`config.mk`:
```
export PLATFORM = asap7
export DESIGN_NAME = hazard_stall_ctrl
export DESIGN_NICKNAME = d
export VERILOG_FILES = /design/src/rtl/hazard_pkg.sv /design/src/rtl/mem_wait_fsm.sv /design/src/rtl/hazard_stall_ctrl.sv
export SDC_FILE = /design/constraint.sdc
export NUM_CORES = 1
export LEC_CHECK = 0
export BUFFER_PORTS_ARGS = -buffer_cell BUFx2_ASAP7_75t_R
export CORE_MARGIN = 2.5
export CORE_UTILIZATION = 46
export CORNER = BC
export DETAILED_ROUTE_END_ITERATION = 10
export PLACE_DENSITY = 0.8
export SYNTH_ARGS = -nofsm -noshare
export SYNTH_HDL_FRONTEND = slang
export SYNTH_SLANG_ARGS = --single-unit
```
`constraint.sdc`:
```
# times in ps, capacitances in fF
create_clock -name clk -period 530 [get_ports clk]
set_input_delay 26.5 -clock clk [delete_from_list [all_inputs] [get_ports clk]]
set_output_delay 26.5 -clock clk [all_outputs]
set_load 1 [all_outputs]
```
`src/rtl/hazard_pkg.sv`:
```
// Shared types and defaults for the pipeline hazard/stall controller.
package hazard_pkg;

    typedef enum logic {
        IDLE = 1'b0,
        WAIT = 1'b1
    } state_t;

    typedef enum logic [1:0] {
        PRI_NONE     = 2'd0,
        PRI_LOAD_USE = 2'd1,
        PRI_FLUSH    = 2'd2,
        PRI_FREEZE   = 2'd3
    } pri_t;

    localparam int REG_AW_DEF  = 2;
    localparam int MEM_LAT_DEF = 0;
    localparam int CNT_W_DEF   = 16;

endpackage

```
`src/rtl/mem_wait_fsm.sv`:
```
// MEM-stage wait FSM: freezes the pipeline until the memory access completes,
// either on a mem_ready handshake or after a fixed number of cycles.
module mem_wait_fsm
    import hazard_pkg::*;
#(
    parameter int MEM_LAT = MEM_LAT_DEF
) (
    input  logic clk,
    input  logic reset_n,
    input  logic mem_req,
    input  logic mem_ready,
    output logic freeze,
    output logic busy
);

    state_t state;
    state_t state_n;

    always_ff @(posedge clk or negedge reset_n) begin
        if (!reset_n) begin
            state <= IDLE;
        end else begin
            state <= state_n;
        end
    end

    assign busy = (state == WAIT);

    if (MEM_LAT == 0) begin : g_hs
        always_comb begin
            state_n = state;
            freeze  = 1'b0;
            unique case (state)
                IDLE: begin
                    if (mem_req && !mem_ready) begin
                        freeze  = 1'b1;
                        state_n = WAIT;
                    end
                end
                WAIT: begin
                    freeze = !mem_ready;
                    if (mem_ready) begin
                        state_n = IDLE;
                    end
                end
                default: ;
            endcase
        end
    end else begin : g_fl
        localparam int WW     = $clog2(MEM_LAT + 1);
        localparam int LOAD_I = (MEM_LAT >= 2) ? MEM_LAT - 2 : 0;
        localparam logic [WW-1:0] LOAD = LOAD_I[WW-1:0];

        logic [WW-1:0] wcnt;
        logic [WW-1:0] wcnt_n;

        always_ff @(posedge clk or negedge reset_n) begin
            if (!reset_n) begin
                wcnt <= '0;
            end else begin
                wcnt <= wcnt_n;
            end
        end

        // The IDLE cycle is the first frozen one, so WAIT counts MEM_LAT-2 more.
        always_comb begin
            state_n = state;
            wcnt_n  = wcnt;
            freeze  = 1'b0;
            if (MEM_LAT >= 2) begin
                unique case (state)
                    IDLE: begin
                        if (mem_req) begin
                            freeze  = 1'b1;
                            wcnt_n  = LOAD;
                            state_n = WAIT;
                        end
                    end
                    WAIT: begin
                        if (wcnt != '0) begin
                            freeze = 1'b1;
                            wcnt_n = wcnt - 1'b1;
                        end else begin
                            state_n = IDLE;
                        end
                    end
                    default: ;
                endcase
            end
        end
    end

endmodule

```
`src/rtl/hazard_stall_ctrl.sv`:
```
// Hazard and stall controller: memory freeze, mispredict flush, load-use
// interlock and a saturating stall-cycle counter.
module hazard_stall_ctrl
    import hazard_pkg::*;
#(
    parameter int REG_AW  = REG_AW_DEF,
    parameter int MEM_LAT = MEM_LAT_DEF,
    parameter int CNT_W   = CNT_W_DEF
) (
    input  logic              clk,
    input  logic              reset_n,
    input  logic [REG_AW-1:0] id_rs,
    input  logic [REG_AW-1:0] id_rt,
    input  logic              id_use_rs,
    input  logic              id_use_rt,
    input  logic              ex_mem_read,
    input  logic [REG_AW-1:0] ex_rt,
    input  logic              ex_branch_miss,
    input  logic              mem_req,
    input  logic              mem_ready,
    output logic              pc_hold,
    output logic              ifid_hold,
    output logic              idex_hold,
    output logic              idex_bubble,
    output logic              exmem_hold,
    output logic              memwb_bubble,
    output logic              ifid_flush,
    output logic              idex_flush,
    output logic              mem_busy,
    output logic [CNT_W-1:0]  stall_count
);

    localparam logic [CNT_W-1:0] CNT_MAX = '1;

    logic freeze;
    logic load_use;
    logic count_en;
    pri_t pri;

    mem_wait_fsm #(
        .MEM_LAT(MEM_LAT)
    ) u_mem_wait (
        .clk      (clk),
        .reset_n  (reset_n),
        .mem_req  (mem_req),
        .mem_ready(mem_ready),
        .freeze   (freeze),
        .busy     (mem_busy)
    );

    assign load_use = ex_mem_read
                    & ((id_use_rs & (ex_rt == id_rs))
                    |  (id_use_rt & (ex_rt == id_rt)));

    always_comb begin
        pri = PRI_NONE;
        priority case (1'b1)
            !reset_n:       pri = PRI_NONE;
            freeze:         pri = PRI_FREEZE;
            ex_branch_miss: pri = PRI_FLUSH;
            load_use:       pri = PRI_LOAD_USE;
            default:        pri = PRI_NONE;
        endcase
    end

    always_comb begin
        pc_hold      = 1'b0;
        ifid_hold    = 1'b0;
        idex_hold    = 1'b0;
        idex_bubble  = 1'b0;
        exmem_hold   = 1'b0;
        memwb_bubble = 1'b0;
        ifid_flush   = 1'b0;
        idex_flush   = 1'b0;
        unique case (pri)
            PRI_FREEZE: begin
                pc_hold      = 1'b1;
                ifid_hold    = 1'b1;
                idex_hold    = 1'b1;
                exmem_hold   = 1'b1;
                memwb_bubble = 1'b1;
            end
            PRI_FLUSH: begin
                ifid_flush = 1'b1;
                idex_flush = 1'b1;
            end
            PRI_LOAD_USE: begin
                pc_hold     = 1'b1;
                ifid_hold   = 1'b1;
                idex_bubble = 1'b1;
            end
            default: ;
        endcase
    end

    assign count_en = (pri == PRI_FREEZE) || (pri == PRI_LOAD_USE);

    always_ff @(posedge clk or negedge reset_n) begin
        if (!reset_n) begin
            stall_count <= '0;
        end else if (count_en && (stall_count != CNT_MAX)) begin
            stall_count <= stall_count + 1'b1;
        end
    end

endmodule

```
==> flow_summary_export.csv, run 1 <==
group,metric,value,unit
cts,cts.sinks,17,
sta,post-route-period-util,0.471,
die,core,30.3,um^2
synth,yosysSeqAreaShare,0.438,
layout,area_growth,31.4,%
grt,grtUsageTotal,0.0356,
sta,slew_viol_final,0,
worst_setup_path,worstPathArrival,223,ps
route,routed_via_density,5.56,
worst_setup_path,ff2ff_setup_slack,291,ps
route,drt_first_iter_violations,20,
layout,post-route-util,0.638,
sta,tightest_slew,144,ps
synth,synth.distinct_cells,22,
cts,clk-insertion-delay-late,33,ps
grt,grt_start_max_net_pins,22,
pwr,power_frac_clock,0.243,
layout,fin_nets,169,
grt,overflow,0,
route,dr_wl_m3,155,um
route,drtPass1Iterations,2,
pwr,p_leak,9.57,nW
grt,grt_pass1_wl,504,um
pwr,p_seq_frac,0.416,
synth,postSynthCellCount,102,
route,vias,1078,
sta,setup_violations,0,
die,die-area,114,um^2
cts,cts_tree,"built",
pwr,switching_share,0.315,
die,die_h,10.7,um
sta,min_period,249,ps
sta,finalHoldViolCount,0,
layout,multiInputGateArea,6.68,um^2
pwr,internal-power,0.000102,W
pwr,peakVddDrop,3.00,mV
sta,rsz0062_at_grt,"false",
route,drc,0,
pwr,p_sw,0.0000466,W
worst_setup_path,worstSetupPathType,"primary input to output port",
worst_setup_path,critPathRequiredTime,503,ps
worst_setup_path,r2r_start,"stall_count[0]",
cts,clock_path_buffers,2,
route,wl_m4,45,um
cts,htree_levels,1,
layout,diodes,0,
sta,max_freq,4010,MHz
outcome,status,"finished clean",
place,dp_hpwl,281,um
die,pin_count,39,
route,ant_nets,0,
sta,timing.hold.ws,7.25,ps
layout,seq_area,6.44,um^2
place,gp_congestion,0.452,
min_path,hold_end,"u_mem_wait.busy",
worst_setup_path,crit_fanout,21,
pwr,power.density,7660,nW/um^2
min_path,min_path_cells,3,
place,dp_slack,287,ps
cts,cts_setup_buffers,0,
grt,grt_pass1_vias,1078,
die,die_w,10.7,um
sta,final.setup.tns,0,ps
worst_setup_path,start_kind,"primary input",
pwr,power_frac_comb,0.341,
layout,fillCellCount,184,
min_path,worstHoldPathType,"primary input to flop",
route,m2Wirelength,87,um
sta,setup_ws,281,ps
min_path,worstHoldStart,"mem_req",
cts,cts_root_buf,"BUFx2",
worst_setup_path,rr_endpoint,"stall_count[3]",
cts,clk_pin_slew,21,ps
cts,numCtsBuffers,3,
route,avgRoutedWirePerCell,1.69,um
synth,synth_area,14.7,um^2
cts,hold_buffers,1,
sta,finClkSkew,2.84,ps
worst_setup_path,cp-end-kind,"output port",
sta,relSlewSlack,0.550,
die,rows,20,
worst_setup_path,r2r_cells,5,
synth,synth_seq_cells,17,
run,cap_viol_max_count,0,
place,portBuffers,38,
cts,cts-resized-gates,0,
synth,yosys_warnings,1,
layout,drive_gt1_frac,0.403,
route,wl,328,um
die,start_util,0.486,
synth,syn_area_per_cell,0.144,um^2
cell families (layout without fill, tap and decap cells):
logic type	after synthesis	in the layout	synth area share
other	1	17	0.00297
buffers and inverters	30	66	0.106
XOR/XNOR	17	17	0.189
AO/OA/AOI/OAI	5	5	0.0436
AND/OR/NAND/NOR	32	32	0.221
flip-flops	17	17	0.438
critical path, cell delays in order:
cell and delay, ps:
BUFx2 11, BUFx2 33, OA211x2 44, AOI211x1 63
OR3x1 25, INVx1 5, BUFx2 13
state kept, by name (all words and copies together) (netlist names):
| register | cells |
|---|---|
| stall_count | 16 |
| u_mem_wait.busy | 1 |
how the worst max path moves through the flow:
stage	from	to	slack, ps	depth (start not counted)
after global placement	reset_n	stall_count[11]	289	6
after floorplan	stall_count[0]	stall_count[12]	315	6
after CTS	reset_n	idex_bubble	279	7
after detailed placement	reset_n	stall_count[11]	287	6
after global routing	reset_n	idex_bubble	270	7
final	reset_n	idex_bubble	281	7
cells in the mapped netlist:
library cell  count  area, um^2
NAND2x1           1      0.0875
BUFx3             2       0.175
AOI21x1           1       0.117
NOR3x1            1       0.160
OA211x2           1       0.117
INVx2             1      0.0583
XNOR2x1           4       0.700
TIEHIx1           1      0.0437
DFFASRHQNx1      17        6.44
OR3x1             8       0.700
INVx1            22       0.962
AND5x1            1       0.117
NOR2x2            1       0.146
BUFx2             5       0.365
XNOR2x2          13        2.08
OAI21x1           2       0.233
AOI211x1          1       0.175
AND3x1            3       0.262
AND2x2            2       0.175
OR5x1             6       0.700
OR2x2             1      0.0875
OR4x1             8       0.816
power groups by stage:
stage          registers (W)  clock network (W)  logic [W]
2_1_floorplan      0.0000616                  0  0.0000340
3_3_place_gp       0.0000626                  0  0.0000508
3_5_place_dp       0.0000628                  0  0.0000516
4_1_cts            0.0000616          0.0000368  0.0000519
5_1_grt            0.0000625          0.0000378  0.0000537
6_report           0.0000616          0.0000360  0.0000506
metal layers:
layer,global-route usage,share of wire,up-vias
M1,-,-,413
M2,0.0542,0.27,563
M3,0.0680,0.47,71
M4,0.0275,0.14,31
M5,0.0278,0.12,0
M6,0,0,0
M7,0,0,-
final cells by class:
class	instances	area share
multi-input cells	54	0.345
repair buffers	39	0.147
well taps	40	0.0603
clock buffers	4	0.0234
flip-flops and latches	17	0.333
tie cells	17	0.0384
inverters	23	0.0528
placed cells by master, fill, tap and decap left out, drive strengths merged:
cell type | synthesis | routed
OA211 | 1 | 1
INV | 23 | 23
AOI211 | 1 | 1
NOR2 | 1 | 1
TIEHI | 1 | 17
AND5 | 1 | 1
DFFASRHQN | 17 | 17
BUF | 7 | 43
OAI21 | 2 | 2
AND3 | 3 | 3
NOR3 | 1 | 1
NAND2 | 1 | 1
AOI21 | 1 | 1
OR5 | 6 | 6
AND2 | 2 | 2
OR3 | 8 | 8
XNOR2 | 17 | 17
OR2 | 1 | 1
OR4 | 8 | 8
per-stage QoR:
stage          cell area (um^2)  instances  total power [W]
2_1_floorplan              15.4        118        0.0000956
3_5_place_dp               18.8        189         0.000114
6_report                   19.3        194         0.000148
5_1_grt                    19.3        194         0.000154
4_1_cts                    19.3        194         0.000150
3_3_place_gp               18.8        189         0.000113
No activity file was read; power rests on OpenSTA's default activity.
==> run 2, diff against run 1 <==
Clock period 530 ps to 240 ps, I/O delays scaled along.
==> run 2 against run 1 <==
  * Hold slack got worse by 5.2 ps
  * Final area increased by 1.7%
  * Critical path depth decreased by 2
  * Critical path type is now flop to flop
  * Critical endpoint is now stall_count[14]
  * Largest cell class unchanged
==> flow_summary_export.csv, run 2 (synthesis gave the netlist of run 1 again) <==
group,metric,value,unit
worst_setup_path,cp-end-kind,"flop",
pwr,internal-power,0.000206,W
cts,cts_setup_buffers,0,
cts,clock_path_buffers,2,
cts,cts_root_buf,"BUFx2",
pwr,switching_share,0.331,
place,portBuffers,38,
route,wl,328,um
sta,rsz0062_at_grt,"false",
die,start_util,0.486,
place,gp_congestion,0.489,
pwr,p_total,0.000308,W
die,die_h,10.7,um
layout,diodes,0,
sta,setup_violations,0,
grt,overflow,0,
route,avgRoutedWirePerCell,1.64,um
layout,largest_reg_flops,16,
place,dp_hpwl,291,um
route,drtPass1Iterations,2,
route,routed_via_density,5.42,
sta,final.setup.tns,0,ps
route,m2Wirelength,96,um
sta,min_period,223,ps
die,die_w,10.7,um
route,vias,1083,
route,drc,0,
layout,drive_gt1_frac,0.425,
cts,cts.sinks,17,
pwr,p_sw,0.000102,W
sta,finClkSkew,2.27,ps
sta,timing.hold.ws,2.03,ps
cts,hold_buffers,4,
layout,regMostFlops,"stall_count",
grt,grt_pass1_vias,1102,
cts,clk_pin_slew,21,ps
grt,grtUsageTotal,0.0359,
layout,finalNonFillerCells,200,
sta,max_freq,4490,MHz
worst_setup_path,start_kind,"flop",
layout,fin_nets,175,
grt,grt_start_max_net_pins,19,
worst_setup_path,worstPathArrival,242,ps
sta,finalHoldViolCount,0,
die,rows,20,
route,ant_nets,0,
cts,htree_levels,1,
sta,slew_viol_final,0,
cts,clk-insertion-delay-late,32,ps
pwr,power_frac_clock,0.176,
place,dp.cells,192,
die,pin_count,39,
sta,post-route-period-util,0.929,
die,core,30.3,um^2
cts,cts_tree,"built",
pwr,p_leak,9.76,nW
worst_setup_path,crit_fanout,10,
route,dr_wl_m3,152,um
sta,relSlewSlack,0.836,
pwr,peakVddDrop,6.47,mV
layout,final_cell_mix,"BUFx2 (46), INVx1 (22), DFFASRHQNx1 (17), TIEHIx1 (17), XNOR2x2 (13)",
cts,numCtsBuffers,3,
grt,grt_pass1_wl,521,um
worst_setup_path,critPathRequiredTime,259,ps
outcome,status,"finished clean",
run,cap_viol_max_count,0,
pwr,p_seq_frac,0.435,
route,wl_m4,42,um
pwr,power_frac_comb,0.389,
worst_setup_path,worstSetupPathType,"flop to flop",
route,drt_first_iter_violations,21,
layout,final_common_cell,"BUFx2",
pwr,power.density,15600,nW/um^2
cts,cts-resized-gates,0,
layout,area_growth,33.6,%
min_path,worstHoldPathType,"primary input to async pin",
die,die-area,114,um^2
sta,tightest_slew,52.4,ps
run 2: cell types whose count changed in the layout (fill, tap and decap cells not counted), sizes merged:
cell	delta
BUF	+6
run 2: per-layer routing:
layer  track usage  up-vias  share of wire
M5          0.0235        0           0.11
M7               0        -              0
M2          0.0607      562           0.29
M3          0.0688       68           0.46
M4          0.0246       30           0.13
M6               0        0              0
M1               -      423              -
run 2: area by class of cell:
class / instances / area [um^2]
tap: 40 / 1.17
timing repair buffer: 45 / 3.32
fill: 164 / 10.7
sequential: 17 / 6.44
tie: 17 / 0.744
inverter: 23 / 1.02
multi-input combinational: 54 / 6.68
clock buffer: 4 / 0.292
run 2: final timing paths:
kind	from	to	slack, ps	depth (start not counted)
min in group clk	mem_ready	u_mem_wait.busy	7	5
worst min register to register	stall_count[15]	stall_count[15]	40	1
worst min-delay path	reset_n	stall_count[12]	2	3
worst max-delay path	stall_count[1]	stall_count[14]	17	5
max in group asynchronous	reset_n	stall_count[6]	222	3
worst max register to register	stall_count[1]	stall_count[14]	17	5
run 2: power groups by stage:
stage          Combinational (W)  Clock (W)  Sequential [W]
6_report                0.000120  0.0000542        0.000134
5_1_grt                 0.000128  0.0000582        0.000135
4_1_cts                 0.000123  0.0000553        0.000134
3_5_place_dp            0.000120          0        0.000136
3_3_place_gp            0.000119          0        0.000136
2_1_floorplan          0.0000751          0        0.000136
run 2: worst max-delay path, stage by stage (launching register included):
cell and delay (ps):
DFFASRHQNx1 51, OR4x1 36, OR5x1 57, NOR2x2 23
OR5x1 26, XNOR2x1 16
run 2: metrics by stage:
stage	utilization	instance area (um^2)	setup WS (ps)
2_1_floorplan	-	15.4	24.9
3_3_place_gp	0.629	19.1	24.1
3_5_place_dp	0.629	19.1	20.1
4_1_cts	0.649	19.7	18.4
5_1_grt	0.649	19.7	11.6
6_report	0.649	19.7	17.1
==> run 3, diff against run 2 <==
--- a/config.mk
+++ b/config.mk
@@ -15,2 +15,4 @@
 export SYNTH_HDL_FRONTEND = slang
+export SYNTH_HIERARCHICAL = 1
+export SYNTH_MINIMUM_KEEP_SIZE = 0
 export SYNTH_SLANG_ARGS = --single-unit
==> constraint.sdc (replaced) <==
# times in ps, capacitances in fF
create_clock -name clk -period 240 [get_ports clk]
set_input_delay 24 -clock clk [delete_from_list [all_inputs] [get_ports clk]]
set_output_delay 24 -clock clk [all_outputs]
set_load 1 [all_outputs]
==> run 3 against run 2 <==
  * Total power is 17% higher
  * Hold slack improved by 2.4 ps
  * Setup slack improved by 6.6 ps
  * Critical path depth increased by 2
  * Die area increased by 0.96%
  * Final area up 1.3%
  * Clock-buffer cell count unchanged
  * Flip-flop and latch count did not move
==> flow_summary_export.csv, run 3 <==
group,metric,value,unit
outcome,status,"finished clean",
worst_setup_path,r2r_cells,5,
layout,drive_gt1_frac,0.416,
worst_setup_path,crit_buf_inv,4,
layout,fillCellCount,168,
cts,cts_tree,"built",
grt,grt_pass1_vias,1124,
sta,min_period,216,ps
die,core,30.6,um^2
sta,finalHoldViolCount,0,
grt,grt_start_max_net_pins,19,
sta,setup_violations,0,
layout,diodes,0,
layout,fin_nets,176,
grt,overflow,0,
synth,synth_area,15.0,um^2
synth,postSynthCellCount,104,
pwr,p_leak,10.8,nW
worst_setup_path,cp-end-kind,"output port",
worst_setup_path,critical_path.max_stage_delay,47,ps
cts,clock_path_buffers,2,
cts,cts-resized-gates,0,
synth,synth_seq_cells,17,
sta,finClkSkew,2.13,ps
place,dp.cells,197,
min_path,hold_end,"u_mem_wait/busy",
worst_setup_path,slowest_stage,"DFFASRHQNx1",
grt,grtUsageTotal,0.0371,
die,die-area,115,um^2
layout,final_common_cell,"BUFx2",
worst_setup_path,start_kind,"flop",
pwr,power.density,18000,nW/um^2
die,die_w,10.7,um
route,ant_nets,0,
layout,regMostFlops,"stall_count",
cts,hold_buffers,0,
place,gp_congestion,0.493,
route,drt_first_iter_violations,23,
sta,slew_viol_final,0,
synth,yosysSeqAreaShare,0.430,
synth,syn_area_per_cell,0.144,um^2
min_path,min_path_cells,3,
die,pin_count,39,
sta,tightest_slew,41.3,ps
synth,synthTopCellsByArea,"DFFASRHQNx1 (43%), XNOR2x2 (11%), XNOR2x1 (8.2%)",
layout,area_growth,33.0,%
die,die_h,10.7,um
min_path,worstHoldPathType,"primary input to flop",
synth,synth_ff_type,"DFFASRHQNx1",
synth,synth_common_cells,"INVx1 (19), DFFASRHQNx1 (17), XNOR2x2 (10), OR3x1 (7), XNOR2x1 (7)",
worst_setup_path,cp_cell_sequence,"INVx3 -> OA21x2 -> AND2x2 -> AOI211x1 -> BUFx3 -> INVx4 -> BUFx2",
worst_setup_path,r2r_start,"stall_count[1]",
synth,synth_top_area_frac,0.430,
cts,cts_setup_buffers,0,
route,drc,0,
layout,largest_reg_flops,16,
worst_setup_path,crit_family,"buffers and inverters",
route,drtPass1Iterations,2,
place,portBuffers,38,
worst_setup_path,worstSetupPathType,"flop to output port",
min_path,worstHoldStart,"mem_ready",
grt,grt_pass1_wl,543,um
sta,post-route-period-util,0.901,
sta,rsz0062_at_grt,"false",
sta,timing.hold.ws,4.41,ps
route,routed_via_density,5.59,
place,dp_hpwl,307,um
worst_setup_path,crit_fanout,10,
run,cap_viol_max_count,0,
pwr,p_total,0.000360,W
cts,clk_pin_slew,21,ps
cts,cts_root_buf,"BUFx2",
die,start_util,0.490,
route,wl,349,um
cts,htree_levels,1,
pwr,peakVddDrop,8.81,mV
place,placed_cell_area,19.6,um^2
synth,yosysMostFrequentCell,"INVx1",
sta,relSlewSlack,0.871,
worst_setup_path,ff2ff_setup_slack,24,ps
layout,final_cell_mix,"BUFx2 (42), INVx1 (19), DFFASRHQNx1 (17), TIEHIx1 (17), XNOR2x2 (10)",
layout,finalNonFillerCells,201,
layout,final_cell_area,19.9,um^2
sta,max_freq,4620,MHz
die,rows,20,
cts,clk-insertion-delay-late,32,ps
cts,cts.sinks,17,
synth,yosysTopAreaCell,"DFFASRHQNx1",
worst_setup_path,worstPathArrival,192,ps
sta,final.setup.tns,0,ps
synth,yosys_warnings,33,
route,vias,1124,
worst_setup_path,rr_endpoint,"stall_count[11]",
synth,synth.distinct_cells,25,
route,avgRoutedWirePerCell,1.74,um
synth,synth-async-reset-ratio,1.00,
cts,numCtsBuffers,3,
worst_setup_path,critPathRequiredTime,216,ps
[run 3: cells by family after synthesis]
| logic type | count (synthesis) | synth area share |
|---|---|---|
| compound gates | 8 | 0.0661 |
| xor+xnor | 17 | 0.189 |
| buf+inv | 25 | 0.0856 |
| flops | 17 | 0.430 |
| other cells | 2 | 0.00584 |
| simple gates | 35 | 0.224 |
[run 3: worst max-delay path by stage]
stage                    start         endpoint  slack (ps)  depth (start not counted)
2_1_floorplan  u_mem_wait/busy   stall_count[1]          35                          7
3_3_place_gp    stall_count[1]  stall_count[11]          32                          5
3_5_place_dp    stall_count[1]  stall_count[11]          29                          5
4_1_cts        u_mem_wait/busy      idex_bubble          23                          7
5_1_grt        u_mem_wait/busy        ifid_hold          16                          7
6_report       u_mem_wait/busy          pc_hold          24                          7
[run 3: report_power, final]
part	switching, W	total [W]	internal [W]
clock	0.0000330	0.0000553	0.0000223
combinational	0.0000646	0.000148	0.0000832
sequential	0.0000254	0.000157	0.000131
total	0.000123	0.000360	0.000237
[run 3: final cells by class]
| type | count | area (um^2) | share of cell area |
|---|---|---|---|
| multi-input cells | 60 | 7.17 | 0.360 |
| inverters | 21 | 0.991 | 0.0497 |
| clock buffers | 4 | 0.292 | 0.0146 |
| repair buffers | 42 | 3.12 | 0.157 |
| flip-flops and latches | 17 | 6.44 | 0.323 |
| tie cells | 17 | 0.744 | 0.0373 |
| well taps | 40 | 1.17 | 0.0585 |
[run 3: per-stage QoR]
stage                      util  setup slack [ps]
after global routing      0.651              15.8
after global placement    0.641              32.0
after floorplan               -              34.5
after detailed placement  0.641              29.1
final                     0.651              23.7
after CTS                 0.651              22.8
[run 3: per-layer routing]
layer | up-vias | wire [um] | track usage
M1 | 422 | - | -
M2 | 606 | 110 | 0.0673
M3 | 74 | 169 | 0.0755
M4 | 22 | 45 | 0.0236
M5 | 0 | 23 | 0.0148
M6 | 0 | 0 | 0
M7 | - | 0 | 0
[run 3: worst register-to-register path, stage delays in order (launching register included)]
cell	delay (ps)
DFFASRHQNx1	55
OR4x1	39
OR3x1	36
OR2x2	26
OR4x1	28
XNOR2x2	21
